**src/rtl/rom_reader.sv**
```systemverilog
// Burst reader for a registered synchronous ROM.
// Issues credit-limited reads and streams words out through a 4-entry FIFO.
module rom_reader #(
  parameter int DATA_W = 8,
  parameter int ADDR_W = 3
) (
  input  logic              clk,
  input  logic              rst_n,
  input  logic              start,
  input  logic [ADDR_W-1:0] start_addr,
  input  logic [ADDR_W:0]   len,
  output logic              cs_n,
  output logic [ADDR_W-1:0] addm,
  input  logic [DATA_W-1:0] dout,
  output logic [DATA_W-1:0] m_data,
  output logic              m_valid,
  input  logic              m_ready,
  output logic              m_last,
  output logic              busy,
  output logic              done
);

  typedef enum logic [1:0] {
    IDLE,
    READ,
    DRAIN
  } state_e;

  localparam int DEPTH = 4;
  localparam logic [ADDR_W:0] REM_ONE = 1;
  localparam logic [ADDR_W-1:0] ADDR_ONE = 1;

  state_e state_q, state_d;
  logic [ADDR_W-1:0] addr_q, addr_d;
  logic [ADDR_W-1:0] addm_q, addm_d;
  logic [ADDR_W:0]   rem_q, rem_d;
  logic cs_n_q, cs_n_d;
  logic last_q, last_d;
  logic rd_q, rd_d;
  logic rd_last_q, rd_last_d;
  logic done_q, done_d;
  logic [DATA_W:0] mem_q [DEPTH];
  logic [DATA_W:0] mem_d [DEPTH];
  logic [1:0] wp_q, wp_d;
  logic [1:0] rp_q, rp_d;
  logic [2:0] cnt_q, cnt_d;

  logic [2:0] inflight;
  logic       issue;
  logic       push;
  logic       pop;
  logic       head_last;

  always_comb begin
    inflight  = {2'b0, ~cs_n_q} + {2'b0, rd_q};
    // credit counts buffered plus in-flight words; same-cycle pops ignored
    issue     = (state_q == READ) && ((cnt_q + inflight) < 3'd4);
    push      = rd_q;
    pop       = (cnt_q != 3'd0) && m_ready;
    head_last = mem_q[rp_q][DATA_W];

    state_d   = state_q;
    addr_d    = addr_q;
    addm_d    = addm_q;
    rem_d     = rem_q;
    cs_n_d    = 1'b1;
    last_d    = 1'b0;
    rd_d      = ~cs_n_q;
    rd_last_d = last_q;
    done_d    = pop && head_last;

    unique case (state_q)
      IDLE: begin
        if (start) begin
          if (len != '0) begin
            addr_d  = start_addr;
            rem_d   = len;
            state_d = READ;
          end else begin
            done_d  = 1'b1;
          end
        end
      end
      READ: begin
        if (issue) begin
          cs_n_d = 1'b0;
          addm_d = addr_q;
          addr_d = addr_q + ADDR_ONE;
          rem_d  = rem_q - REM_ONE;
          last_d = (rem_q == REM_ONE);
          if (rem_q == REM_ONE) state_d = DRAIN;
        end
      end
      DRAIN: begin
        if (pop && head_last) state_d = IDLE;
      end
      default: state_d = IDLE;
    endcase

    mem_d = mem_q;
    if (push) mem_d[wp_q] = {rd_last_q, dout};
    wp_d  = wp_q + {1'b0, push};
    rp_d  = rp_q + {1'b0, pop};
    cnt_d = cnt_q + {2'b0, push} - {2'b0, pop};
  end

  always_ff @(posedge clk or negedge rst_n) begin
    if (!rst_n) begin
      state_q   <= IDLE;
      addr_q    <= '0;
      addm_q    <= '0;
      rem_q     <= '0;
      cs_n_q    <= 1'b1;
      last_q    <= 1'b0;
      rd_q      <= 1'b0;
      rd_last_q <= 1'b0;
      done_q    <= 1'b0;
      wp_q      <= '0;
      rp_q      <= '0;
      cnt_q     <= '0;
      for (int i = 0; i < DEPTH; i++) mem_q[i] <= '0;
    end else begin
      state_q   <= state_d;
      addr_q    <= addr_d;
      addm_q    <= addm_d;
      rem_q     <= rem_d;
      cs_n_q    <= cs_n_d;
      last_q    <= last_d;
      rd_q      <= rd_d;
      rd_last_q <= rd_last_d;
      done_q    <= done_d;
      wp_q      <= wp_d;
      rp_q      <= rp_d;
      cnt_q     <= cnt_d;
      for (int i = 0; i < DEPTH; i++) mem_q[i] <= mem_d[i];
    end
  end

  assign cs_n    = cs_n_q;
  assign addm    = addm_q;
  assign m_valid = (cnt_q != 3'd0);
  assign m_data  = mem_q[rp_q][DATA_W-1:0];
  assign m_last  = m_valid && head_last;
  assign busy    = (state_q != IDLE);
  assign done    = done_q;

endmodule

```
**config.mk**
```make
export PLATFORM = asap7
export DESIGN_NAME = rom_reader
export DESIGN_NICKNAME = d
export VERILOG_FILES = /design/src/rtl/rom_reader.sv
export SDC_FILE = /design/constraint.sdc
export NUM_CORES = 1
export LEC_CHECK = 0
export ABC_AREA = 1
export BUFFER_PORTS_ARGS = -buffer_cell BUFx4_ASAP7_75t_R
export CAP_MARGIN = 20
export CELL_PAD_IN_SITES_DETAIL_PLACEMENT = 1
export CELL_PAD_IN_SITES_GLOBAL_PLACEMENT = 1
export CORE_AREA = 1.5 1.5 13.2 13.4
export CORNER = BC
export CTS_CLUSTER_DIAMETER = 5
export DETAILED_ROUTE_END_ITERATION = 8
export DIE_AREA = 0 0 14.7 14.9
export PLACE_DENSITY = 0.6
export SETUP_SLACK_MARGIN = 5.0
export SLEW_MARGIN = 20
export SYNTH_ARGS = -nofsm -noshare
export SYNTH_HDL_FRONTEND = slang
export SYNTH_SLANG_ARGS = --single-unit
export TNS_END_PERCENT = 10
```
**constraint.sdc**
```tcl
# times in ps, capacitances in fF
create_clock -name clk -period 210 [get_ports clk]
set_clock_uncertainty 20 [all_clocks]
set_input_delay 42 -clock clk [delete_from_list [all_inputs] [get_ports clk]]
set_output_delay 42 -clock clk [all_outputs]
set_load 2 [all_outputs]
```
==> results.cfg, run 1 <==
[logic_synthesis]
syn_area_per_cell_sq_um = 0.148
seq_area_frac_synth_pct = 48.8
synth-compound-area-share_pct = 22.6
ys_ff_latch = 60
synth_simple_gate_area_share_pct = 18.3
postSynthCellCount = 314
synth_comb_area_leader = compound AO/OA/AOI/OAI gates
yosysUniqueCellTypes = 21
yosysWarnings = 1
syn_area_sq_um = 46.6
synth_xor_area_share_pct = 4.82
synthAdderAreaFrac_pct = 0.438

[power_and_ir_drop]
power.switching_uw = 1190
irDropWorstVdd_mv = 9.67
combPwrFrac_pct = 58.7
cell_internal_pwr_uw = 1930
power.share.switching_pct = 38.2
clockPowerShare_pct = 11.7
p_seq_share_pct = 29.6
p_leak_uw = 0.0301
power.density_mw_per_mm2 = 52100

[clocking]
cts_tree = done
cts_sinks = 60
cts_max_level = 3
cts_buffers = 9
clock_latency_ps = 46
root_buffer = BUFx4
path_clk_slew_ps = 14
clock_path_buffers = 2

[final_layout]
regArea_sq_um = 22.7
layout.cells.non_filler = 534
syn_to_final_growth_pct = 28.4
multi_input_area_sq_um = 21.7
final_cell_mix = 62 x NAND2x1, 60 x DFFASRHQNx1, 60 x TIEHIx1
fillCellCount = 864
drive_gt1_share_pct = 34.4
final_area_sq_um = 59.9
final_common_cell = NAND2x1
diodes = 0
fin_nets = 463

[worst_hold_path]
hold_path_class = input pin to register

[outcome]
status = finished, violations left
failed_checks = negative setup slack

[critical_path]
reg2reg_depth = 7
worstSetupEndpointType = primary output
r2r_end = cnt_q[2]$_DFF_PN0_
worst_setup_path_start_kind = register
worstPathRequired_ps = 148
startpoint = rp_q[0]$_DFF_PN0_
regToRegStartpoint = cnt_q[1]$_DFF_PN0_
endpoint = m_data[1]
cp_max_fo = 20
crit_type = register to primary output
worstPathArrival_ps = 185
rrSetupSlack_ps = 6

[detailed_routing]
firstDrtPassIters = 2
viasPerCell = 5.80
avgRoutedWirePerCell_um = 1.74
wl_m3_um = 455
detail-route-antenna-nets = 0
wl_m2_um = 389
drt-total-wl_um = 931
wl_m4_um = 61
drc = 0
vias = 3097
drt_iter0_drc = 42

[floorplanning]
floorplan.die.width_um = 14.7
core-area_sq_um = 135
io_pins = 35
rows = 43
start_util_pct = 34.4
fp.dieH_um = 14.9
dieArea_sq_um = 219

[timing]
fin_crit_sh_pct = 118
min_period_ps = 247
setup_tns_ps = -314
worstMarginPinSlew_ps = 71.9
holdWs_ps = 5.57
relSlewSlack_pct = 77.5
finalHoldViolCount = 0
fmax_mhz = 4040
finalMaxSlewViolations = 0
fin_ws_ps = -37.3
setup_viol = 9
grt_setup_unrepaired = yes

[placement]
gp_congestion = 0.496
portBuffers = 34
placed_area_sq_um = 56.4
dpl.cell_count = 504
hpwl_um = 655

[global_route]
gr-usage-all-layers_pct = 5.60
grt_max_degree = 33
grt_pass1_vias = 3130
grt_pass1_wl_um = 1550
grt_overflow = 0

[run]
max-cap-violations = 0
[worst min path at each step]
stage	start	end	depth (start not counted)	slack, ps
after floorplan	rst_n	cs_n$_DFF_PN1_	0	-4
after global placement	last_q$_DFF_PN0_	rd_last_q$_DFF_PN0_	1	12
after detailed placement	last_q$_DFF_PN0_	rd_last_q$_DFF_PN0_	1	12
after CTS	len[0]	rem_q[0]$_DFFE_PN0P_	4	4
after global routing	len[0]	rem_q[0]$_DFFE_PN0P_	4	4
final	len[0]	rem_q[0]$_DFFE_PN0P_	4	6
[metal layers]
metal / vias to the layer above / part of all wire (%) / track usage [%]
M3: 111 / 49 / 10.7
M4: 25 / 6.6 / 2.21
M5: 0 / 2.6 / 1.88
M1: 1211 / - / -
M2: 1750 / 42 / 12.7
M7: - / 0 / 0
M6: 0 / 0 / 0
[repair_timing]
action	4_1_cts	5_1_grt
hold buffers	12	0
pin swaps	2	19
setup buffers	1	0
setup endpoints to repair	9	28
endpoints found under the hold margin	65	0
gates resized for setup	16	6
cloned	1	0
[flip-flops by register name, indices dropped and copies added, names as in the netlist]
signal,count
rd_last_q,1
cnt_q,3
push,1
cs_n,1
rp_q,2
addm,3
rem_q,4
state_q,2
last_q,1
done,1
wp_q,2
addr_q,3
mem_q,36
[logic make-up after synthesis]
group | Yosys count
buf+inv | 42
compound gates | 105
other cells | 1
flops | 60
xor+xnor | 14
fa+ha+maj | 1
simple gates | 91
[metrics by stage]
step / total power (uW) / setup WS, ps / util (%)
after floorplan: 2340 / -12.7 / -
after global placement: 2720 / 10.2 / 41.7
after detailed placement: 2730 / 8.62 / 41.7
after CTS: 3140 / -39.2 / 44.0
after global routing: 3260 / -45.6 / 44.2
final: 3120 / -37.3 / 44.2
[cell usage after synthesis]
cell type     n  area, sq um
AND2x2        3        0.262
INVx1        29         1.27
NAND2x1      63         5.51
XOR2x2       13         2.08
XNOR2x2       1        0.160
BUFx2         7        0.510
INVx2         2        0.117
OAI21x1      22         2.57
FAx1          1        0.204
AND3x1        4        0.350
NAND2x2       5        0.729
AO21x1       38         3.32
NAND3x1       4        0.642
DFFASRHQNx1  60         22.7
AOI21x1       4        0.467
BUFx3         2        0.175
NOR2x1       12         1.05
TIEHIx1       1       0.0437
INVx4         1       0.0875
OA21x2       41         4.18
BUFx6f        1        0.146
[worst max-delay path, stage by stage (launching register included)]
cell and delay [ps]:
DFFASRHQNx1 49, BUFx6f 23, AO21x1 20, AO21x1 17, NAND2x1 11, BUFx4f 14
[power groups by stage]
stage	sequential [uW]	clock, uW	combinational, uW
final	924	366	1830
after global routing	939	388	1930
after floorplan	939	0	1400
after global placement	932	0	1780
after detailed placement	934	0	1790
after CTS	925	374	1840
[cell type report]
type	instances	share of cell area, %
flip-flops and latches	60	38.0
multi-input cells	211	36.3
repair buffers	69	11.5
tie cells	60	4.38
well taps	86	4.19
clock buffers	16	3.17
inverters	32	2.51
No activity file was read; power rests on OpenSTA's default activity.
==> run 2: changes to the inputs <==
--- a/config.mk
+++ b/config.mk
@@ -10,12 +10,12 @@
 export CAP_MARGIN = 20
 export CELL_PAD_IN_SITES_DETAIL_PLACEMENT = 1
 export CELL_PAD_IN_SITES_GLOBAL_PLACEMENT = 1
-export CORE_AREA = 1.5 1.5 13.2 13.4
+export CORE_AREA = 1.5 1.5 11.9 12.1
 export CORNER = BC
 export CTS_CLUSTER_DIAMETER = 5
 export DETAILED_ROUTE_END_ITERATION = 8
-export DIE_AREA = 0 0 14.7 14.9
-export PLACE_DENSITY = 0.6
+export DIE_AREA = 0 0 13.4 13.6
+export PLACE_DENSITY = 0.74
 export SETUP_SLACK_MARGIN = 5.0
 export SLEW_MARGIN = 20
 export SYNTH_ARGS = -nofsm -noshare
==> run 2 against run 1 <==
  * First-iteration DRC count grew 14%
  * Fmax up 0.89%
  * Hold slack better by 0.74 ps
  * Core utilization grew 12 points
  * The run still ends with negative setup slack unresolved
  * Die area down 17%
  * Global-route usage grew 0.76 points
  * Via count rose by 0.65%
  * Largest power group unchanged
  * Final area down 0.73%
  * Cell count shrank 1.9%
  * Setup slack gained 2.2 ps
==> results.cfg, run 2 (synthesis results as in run 1) <==
[placement]
portBuffers = 34
dpl.cell_count = 493
gp_congestion = 0.501
placed_area_sq_um = 56.0
hpwl_um = 628

[final_layout]
final_common_cell = NAND2x1
syn_to_final_growth_pct = 27.5
largestRegisters = mem_q: 36 flops, rem_q: 4 flops
drive_gt1_share_pct = 34.8
largest_reg_flops = 36
largest-register = mem_q
layout.cells.non_filler = 524
final_util_pct = 55.9
diodes = 0
final_area_sq_um = 59.4
final_cell_mix = 62 x NAND2x1, 60 x DFFASRHQNx1, 60 x TIEHIx1
fin_nets = 464

[critical_path]
cp_max_fo = 5
worst_setup_path_start_kind = register
worstPathRequired_ps = 148
cpMostUsedCell = BUFx6f
cp_cell_sequence = BUFx6f > AO21x1 > AOI21x1 > OA21x2 > BUFx6f
cp_num_buf_inv = 2
critPathTopFamily = flip-flops
regToRegStartpoint = cnt_q[0]$_DFF_PN0_
critPathSlowestCell = DFFASRHQNx1
worstSetupEndpointType = primary output
crit_type = register to primary output
startpoint = rp_q[1]$_DFF_PN0_
critical_path.max_stage_delay_ps = 54
worstPathArrival_ps = 183

[clocking]
clock_path_buffers = 2
path_clk_slew_ps = 23
cts_buffers = 9
cts_sinks = 60
clock_latency_ps = 44
root_buffer = BUFx2
cts_max_level = 3
cts_tree = done

[floorplanning]
core-area_sq_um = 106
floorplan.die.width_um = 13.4
fp.dieH_um = 13.6
start_util_pct = 43.8
dieArea_sq_um = 182
rows = 38
io_pins = 35

[power_and_ir_drop]
clockPowerShare_pct = 10.5
power.switching_uw = 1190
cell_internal_pwr_uw = 1900
combPwrFrac_pct = 59.7
power.share.switching_pct = 38.6
p_leak_uw = 0.0298
power.density_mw_per_mm2 = 52000
power.total_uw = 3090
p_seq_share_pct = 29.8
irDropWorstVdd_mv = 15.1

[timing]
fmax_mhz = 4080
min_period_ps = 245
finalMaxSlewViolations = 0
worstMarginPinSlew_ps = 77.8
finalHoldViolCount = 0
relSlewSlack_pct = 75.7
fin_crit_sh_pct = 117
setup_viol = 9
grt_setup_unrepaired = yes
holdWs_ps = 6.31
fin_ws_ps = -35.1

[detailed_routing]
viasPerCell = 5.95
vias = 3117
detail-route-antenna-nets = 0
drt_iter0_drc = 48
drc = 0
wl_m3_um = 463
wl_m2_um = 349
firstDrtPassIters = 3
wl_m4_um = 55
drt-total-wl_um = 890
avgRoutedWirePerCell_um = 1.70

[worst_hold_path]
hp-start = len[0]
hold_path_class = input pin to register

[outcome]
failed_checks = negative setup slack
status = finished, violations left

[global_route]
gr-usage-all-layers_pct = 6.35
grt_overflow = 0
grt_pass1_vias = 3129
grt_max_degree = 40
grt_pass1_wl_um = 1490

[run]
max-cap-violations = 0
==> run 2: cell count changes in the layout (fill, tap and decap cells not counted), moves of 2 or more <==
cell / before / now
BUFx4: 32 / 24
BUFx2: 16 / 24
INVx2: 4 / 6
INVx1: 27 / 25
==> run 2: worst paths after layout <==
| path | end | slack, ps | depth (start not counted) |
|---|---|---|---|
| min reg2reg | rd_last_q$_DFF_PN0_ | 12 | 1 |
| max | m_last | -35 | 5 |
| max in group asynchronous | state_q[0]$_DFFE_PN0P_ | 99 | 4 |
| min in group asynchronous | mem_q[13]$_DFFE_PN0P_ | 12 | 3 |
| max reg2reg | cnt_q[2]$_DFF_PN0_ | 5 | 7 |
| min | rem_q[0]$_DFFE_PN0P_ | 6 | 4 |
==> run 2: final cells by class <==
class | instances | area, sq um
inverter | 32 | 1.53
sequential | 60 | 22.7
fill | 759 | 46.9
clock buffer | 15 | 1.62
tap | 76 | 2.22
multi-input combinational | 211 | 21.7
timing repair buffer | 70 | 7.04
tie | 60 | 2.62
==> run 2: stage by stage <==
stage | setup TNS (ps) | worst slack (ps)
global placement | 0 | 11.7
floorplan | -18.9 | -12.7
finish | -306 | -35.1
global route | -390 | -44.5
CTS | -335 | -38.7
detailed placement | 0 | 6.47
==> run 2: power by group through the flow <==
| stage | sequential, uW | combinational [uW] | clock, uW |
|---|---|---|---|
| 6_report | 919 | 1850 | 325 |
| 5_1_grt | 934 | 1940 | 343 |
| 4_1_cts | 920 | 1860 | 330 |
| 3_5_place_dp | 929 | 1790 | 0 |
| 3_3_place_gp | 926 | 1770 | 0 |
| 2_1_floorplan | 939 | 1400 | 0 |
==> run 2: per-layer routing <==
layer  share of wire, %  GRT usage [%]  vias to the layer above
M6                    0              0                        0
M2                   39           13.7                     1759
M3                   52           13.5                      121
M1                    -              -                     1212
M4                  6.2           1.70                       25
M7                    0              0                        -
M5                  2.5           1.97                        0
==> run 2: what timing repair did <==
action                                  CTS  global route
hold buffers                             12             0
setup buffers                             2             0
hold endpoints to repair                 71             0
endpoints found under the setup margin   11            11
gates resized for setup                  20             3
cloned                                    2             0
pin swaps                                 6             8
==> run 2: worst register-to-register path: cells and delay by family, from the launching register on <==
family | cells | stage delay [ps]
buf+inv | 1 | 10
xor+xnor | 2 | 57
flops | 1 | 46
simple gates | 3 | 42
fa+ha+maj | 1 | 20
==> run 3: changes to the inputs <==
--- a/config.mk
+++ b/config.mk
@@ -21,4 +21,3 @@
 export SYNTH_ARGS = -nofsm -noshare
 export SYNTH_HDL_FRONTEND = slang
 export SYNTH_SLANG_ARGS = --single-unit
-export TNS_END_PERCENT = 10
==> run 3 against run 2 <==
  * The run still ends with negative setup slack unresolved
  * Largest cell class unchanged
  * Setup slack better by 0.60 ps
  * Final area is 1.4% higher
  * Hold slack worse by 0.85 ps
  * Die area stayed put
  * First-iteration DRC count is 4.2% lower
  * Non-clock buffer count is 6 higher
  * Sequential share of layout area is 0.53 points lower
  * Count of clock-buffer cells in the layout stayed put
  * Cell count is 1.1% higher
  * Critical path depth is 1 higher
  * Fmax is 0.25% higher
  * Critical path type unchanged
==> results.cfg, run 3 (synthesis results as in run 1) <==
[floorplanning]
io_pins = 35
core-area_sq_um = 106
rows = 38
floorplan.die.width_um = 13.4
fp.dieH_um = 13.6
dieArea_sq_um = 182
start_util_pct = 43.8

[global_route]
gr-usage-all-layers_pct = 6.36
grt_pass1_vias = 3138
grt_pass1_wl_um = 1500
grt_max_degree = 40
grt_overflow = 0

[critical_path]
worstPathRequired_ps = 148
cp_max_fo = 6
worst_setup_path_start_kind = register
worstSetupEndpointType = primary output
regToRegStartpoint = cnt_q[1]$_DFF_PN0_
rrSetupSlack_ps = 6
r2r_end = cnt_q[2]$_DFF_PN0_
startpoint = rp_q[0]$_DFF_PN0_
reg2reg_depth = 7
crit_type = register to primary output
endpoint = m_data[3]
worstPathArrival_ps = 183

[placement]
portBuffers = 34
dpl.cell_count = 493
gp_congestion = 0.501
hpwl_um = 628

[timing]
fin_ws_ps = -34.5
finalMaxSlewViolations = 0
finalHoldViolCount = 0
fmax_mhz = 4090
fin_crit_sh_pct = 116
setup_viol = 9
relSlewSlack_pct = 76.4
min_period_ps = 245
worstMarginPinSlew_ps = 75.5
grt_setup_unrepaired = yes

[final_layout]
diodes = 0
drive_gt1_share_pct = 35.9
layout.cells.non_filler = 530
largestRegisters = mem_q: 36 flops, rem_q: 4 flops
final_util_pct = 56.6
final_common_cell = NAND2x1
syn_to_final_growth_pct = 29.2
largest_reg_flops = 36
final_cell_mix = 62 x NAND2x1, 60 x DFFASRHQNx1, 60 x TIEHIx1
largest-register = mem_q
fin_nets = 470

[detailed_routing]
drc = 0
vias = 3157
detail-route-antenna-nets = 0
drt-total-wl_um = 907
viasPerCell = 5.96
drt_iter0_drc = 46
firstDrtPassIters = 3
avgRoutedWirePerCell_um = 1.71

[run]
max-cap-violations = 0

[clocking]
cts_tree = done
cts_max_level = 3
cts_buffers = 9
cts_sinks = 60
clock_path_buffers = 2
path_clk_slew_ps = 22
root_buffer = BUFx2
clock_latency_ps = 44

[power_and_ir_drop]
power.total_uw = 3170
p_leak_uw = 0.0305
power.density_mw_per_mm2 = 52500
irDropWorstVdd_mv = 15.6

[outcome]
status = finished, violations left
failed_checks = negative setup slack

[worst_hold_path]
hold_path_class = input pin to register
## run 3: cell count changes in the layout (fill, tap and decap cells not counted)
cell / previous run / this run
NAND3x2: 0 / 1
NAND3x1: 4 / 3
BUFx3: 15 / 18
BUFx6f: 8 / 11
## run 3: metal layers
| layer | track usage [%] | share of wire (%) | routed length (um) | vias to the layer above |
|---|---|---|---|---|
| M7 | 0 | 0 | 0 | - |
| M6 | 0 | 0 | 0 | 0 |
| M5 | 1.97 | 2.4 | 22 | 0 |
| M4 | 1.70 | 6.7 | 61 | 25 |
| M3 | 13.5 | 52 | 470 | 120 |
| M2 | 13.7 | 39 | 353 | 1789 |
| M1 | - | - | - | 1223 |
## run 3: area by class of cell
type                            instances  area (sq um)
Clock buffer                           15          1.62
Tap cell                               76          2.22
Sequential cell                        60          22.7
Tie cell                               60          2.62
Fill cell                             761          46.1
Timing Repair Buffer                   76          7.74
Multi-Input combinational cell        211          21.8
Inverter                               32          1.53
## run 3: worst min-delay path by stage
| stage | start | end | depth (start not counted) |
|---|---|---|---|
| 6_report | len[0] | rem_q[0]$_DFFE_PN0P_ | 4 |
| 5_1_grt | len[0] | rem_q[0]$_DFFE_PN0P_ | 4 |
| 4_1_cts | len[0] | rem_q[0]$_DFFE_PN0P_ | 4 |
| 3_5_place_dp | last_q$_DFF_PN0_ | rd_last_q$_DFF_PN0_ | 1 |
| 3_3_place_gp | last_q$_DFF_PN0_ | rd_last_q$_DFF_PN0_ | 1 |
| 2_1_floorplan | rst_n | cs_n$_DFF_PN1_ | 0 |
## run 3: power by group
group          leakage (uW)  internal (uW)  switching (uW)  total, uW
clock network       0.00124            175             149        324
logic                0.0222           1010             909       1920
registers           0.00707            760             160        920
## run 3: through the flow
step                      hold WS (ps)  instance area (sq um)  TNS, ps  worst slack (ps)
final                             5.47                   60.3     -306             -34.5
after global routing              3.95                   60.3     -388             -44.5
after CTS                         4.58                   59.5     -335             -38.7
after detailed placement          12.3                   56.0        0              6.47
after global placement            11.2                   56.0        0              11.7
after floorplan                  -3.79                   49.3    -18.9             -12.7
## run 3: what timing repair did
| action | 4_1_cts | 5_1_grt |
|---|---|---|
| gates resized for setup | 22 | 6 |
| setup buffers | 3 | 5 |
| hold buffers | 12 | 0 |
| setup endpoints to repair | 11 | 18 |
| endpoints found under the hold margin | 71 | 0 |
| cloned | 2 | 0 |
| pin swaps | 11 | 19 |
## run 3: worst max-delay path, cell delays in order (launching register included)
cell and delay [ps]:
DFFASRHQNx1 50, INVx2 15, BUFx6f 18, AO21x1 15, AO21x1 17, NAND2x1 9
BUFx4f 14
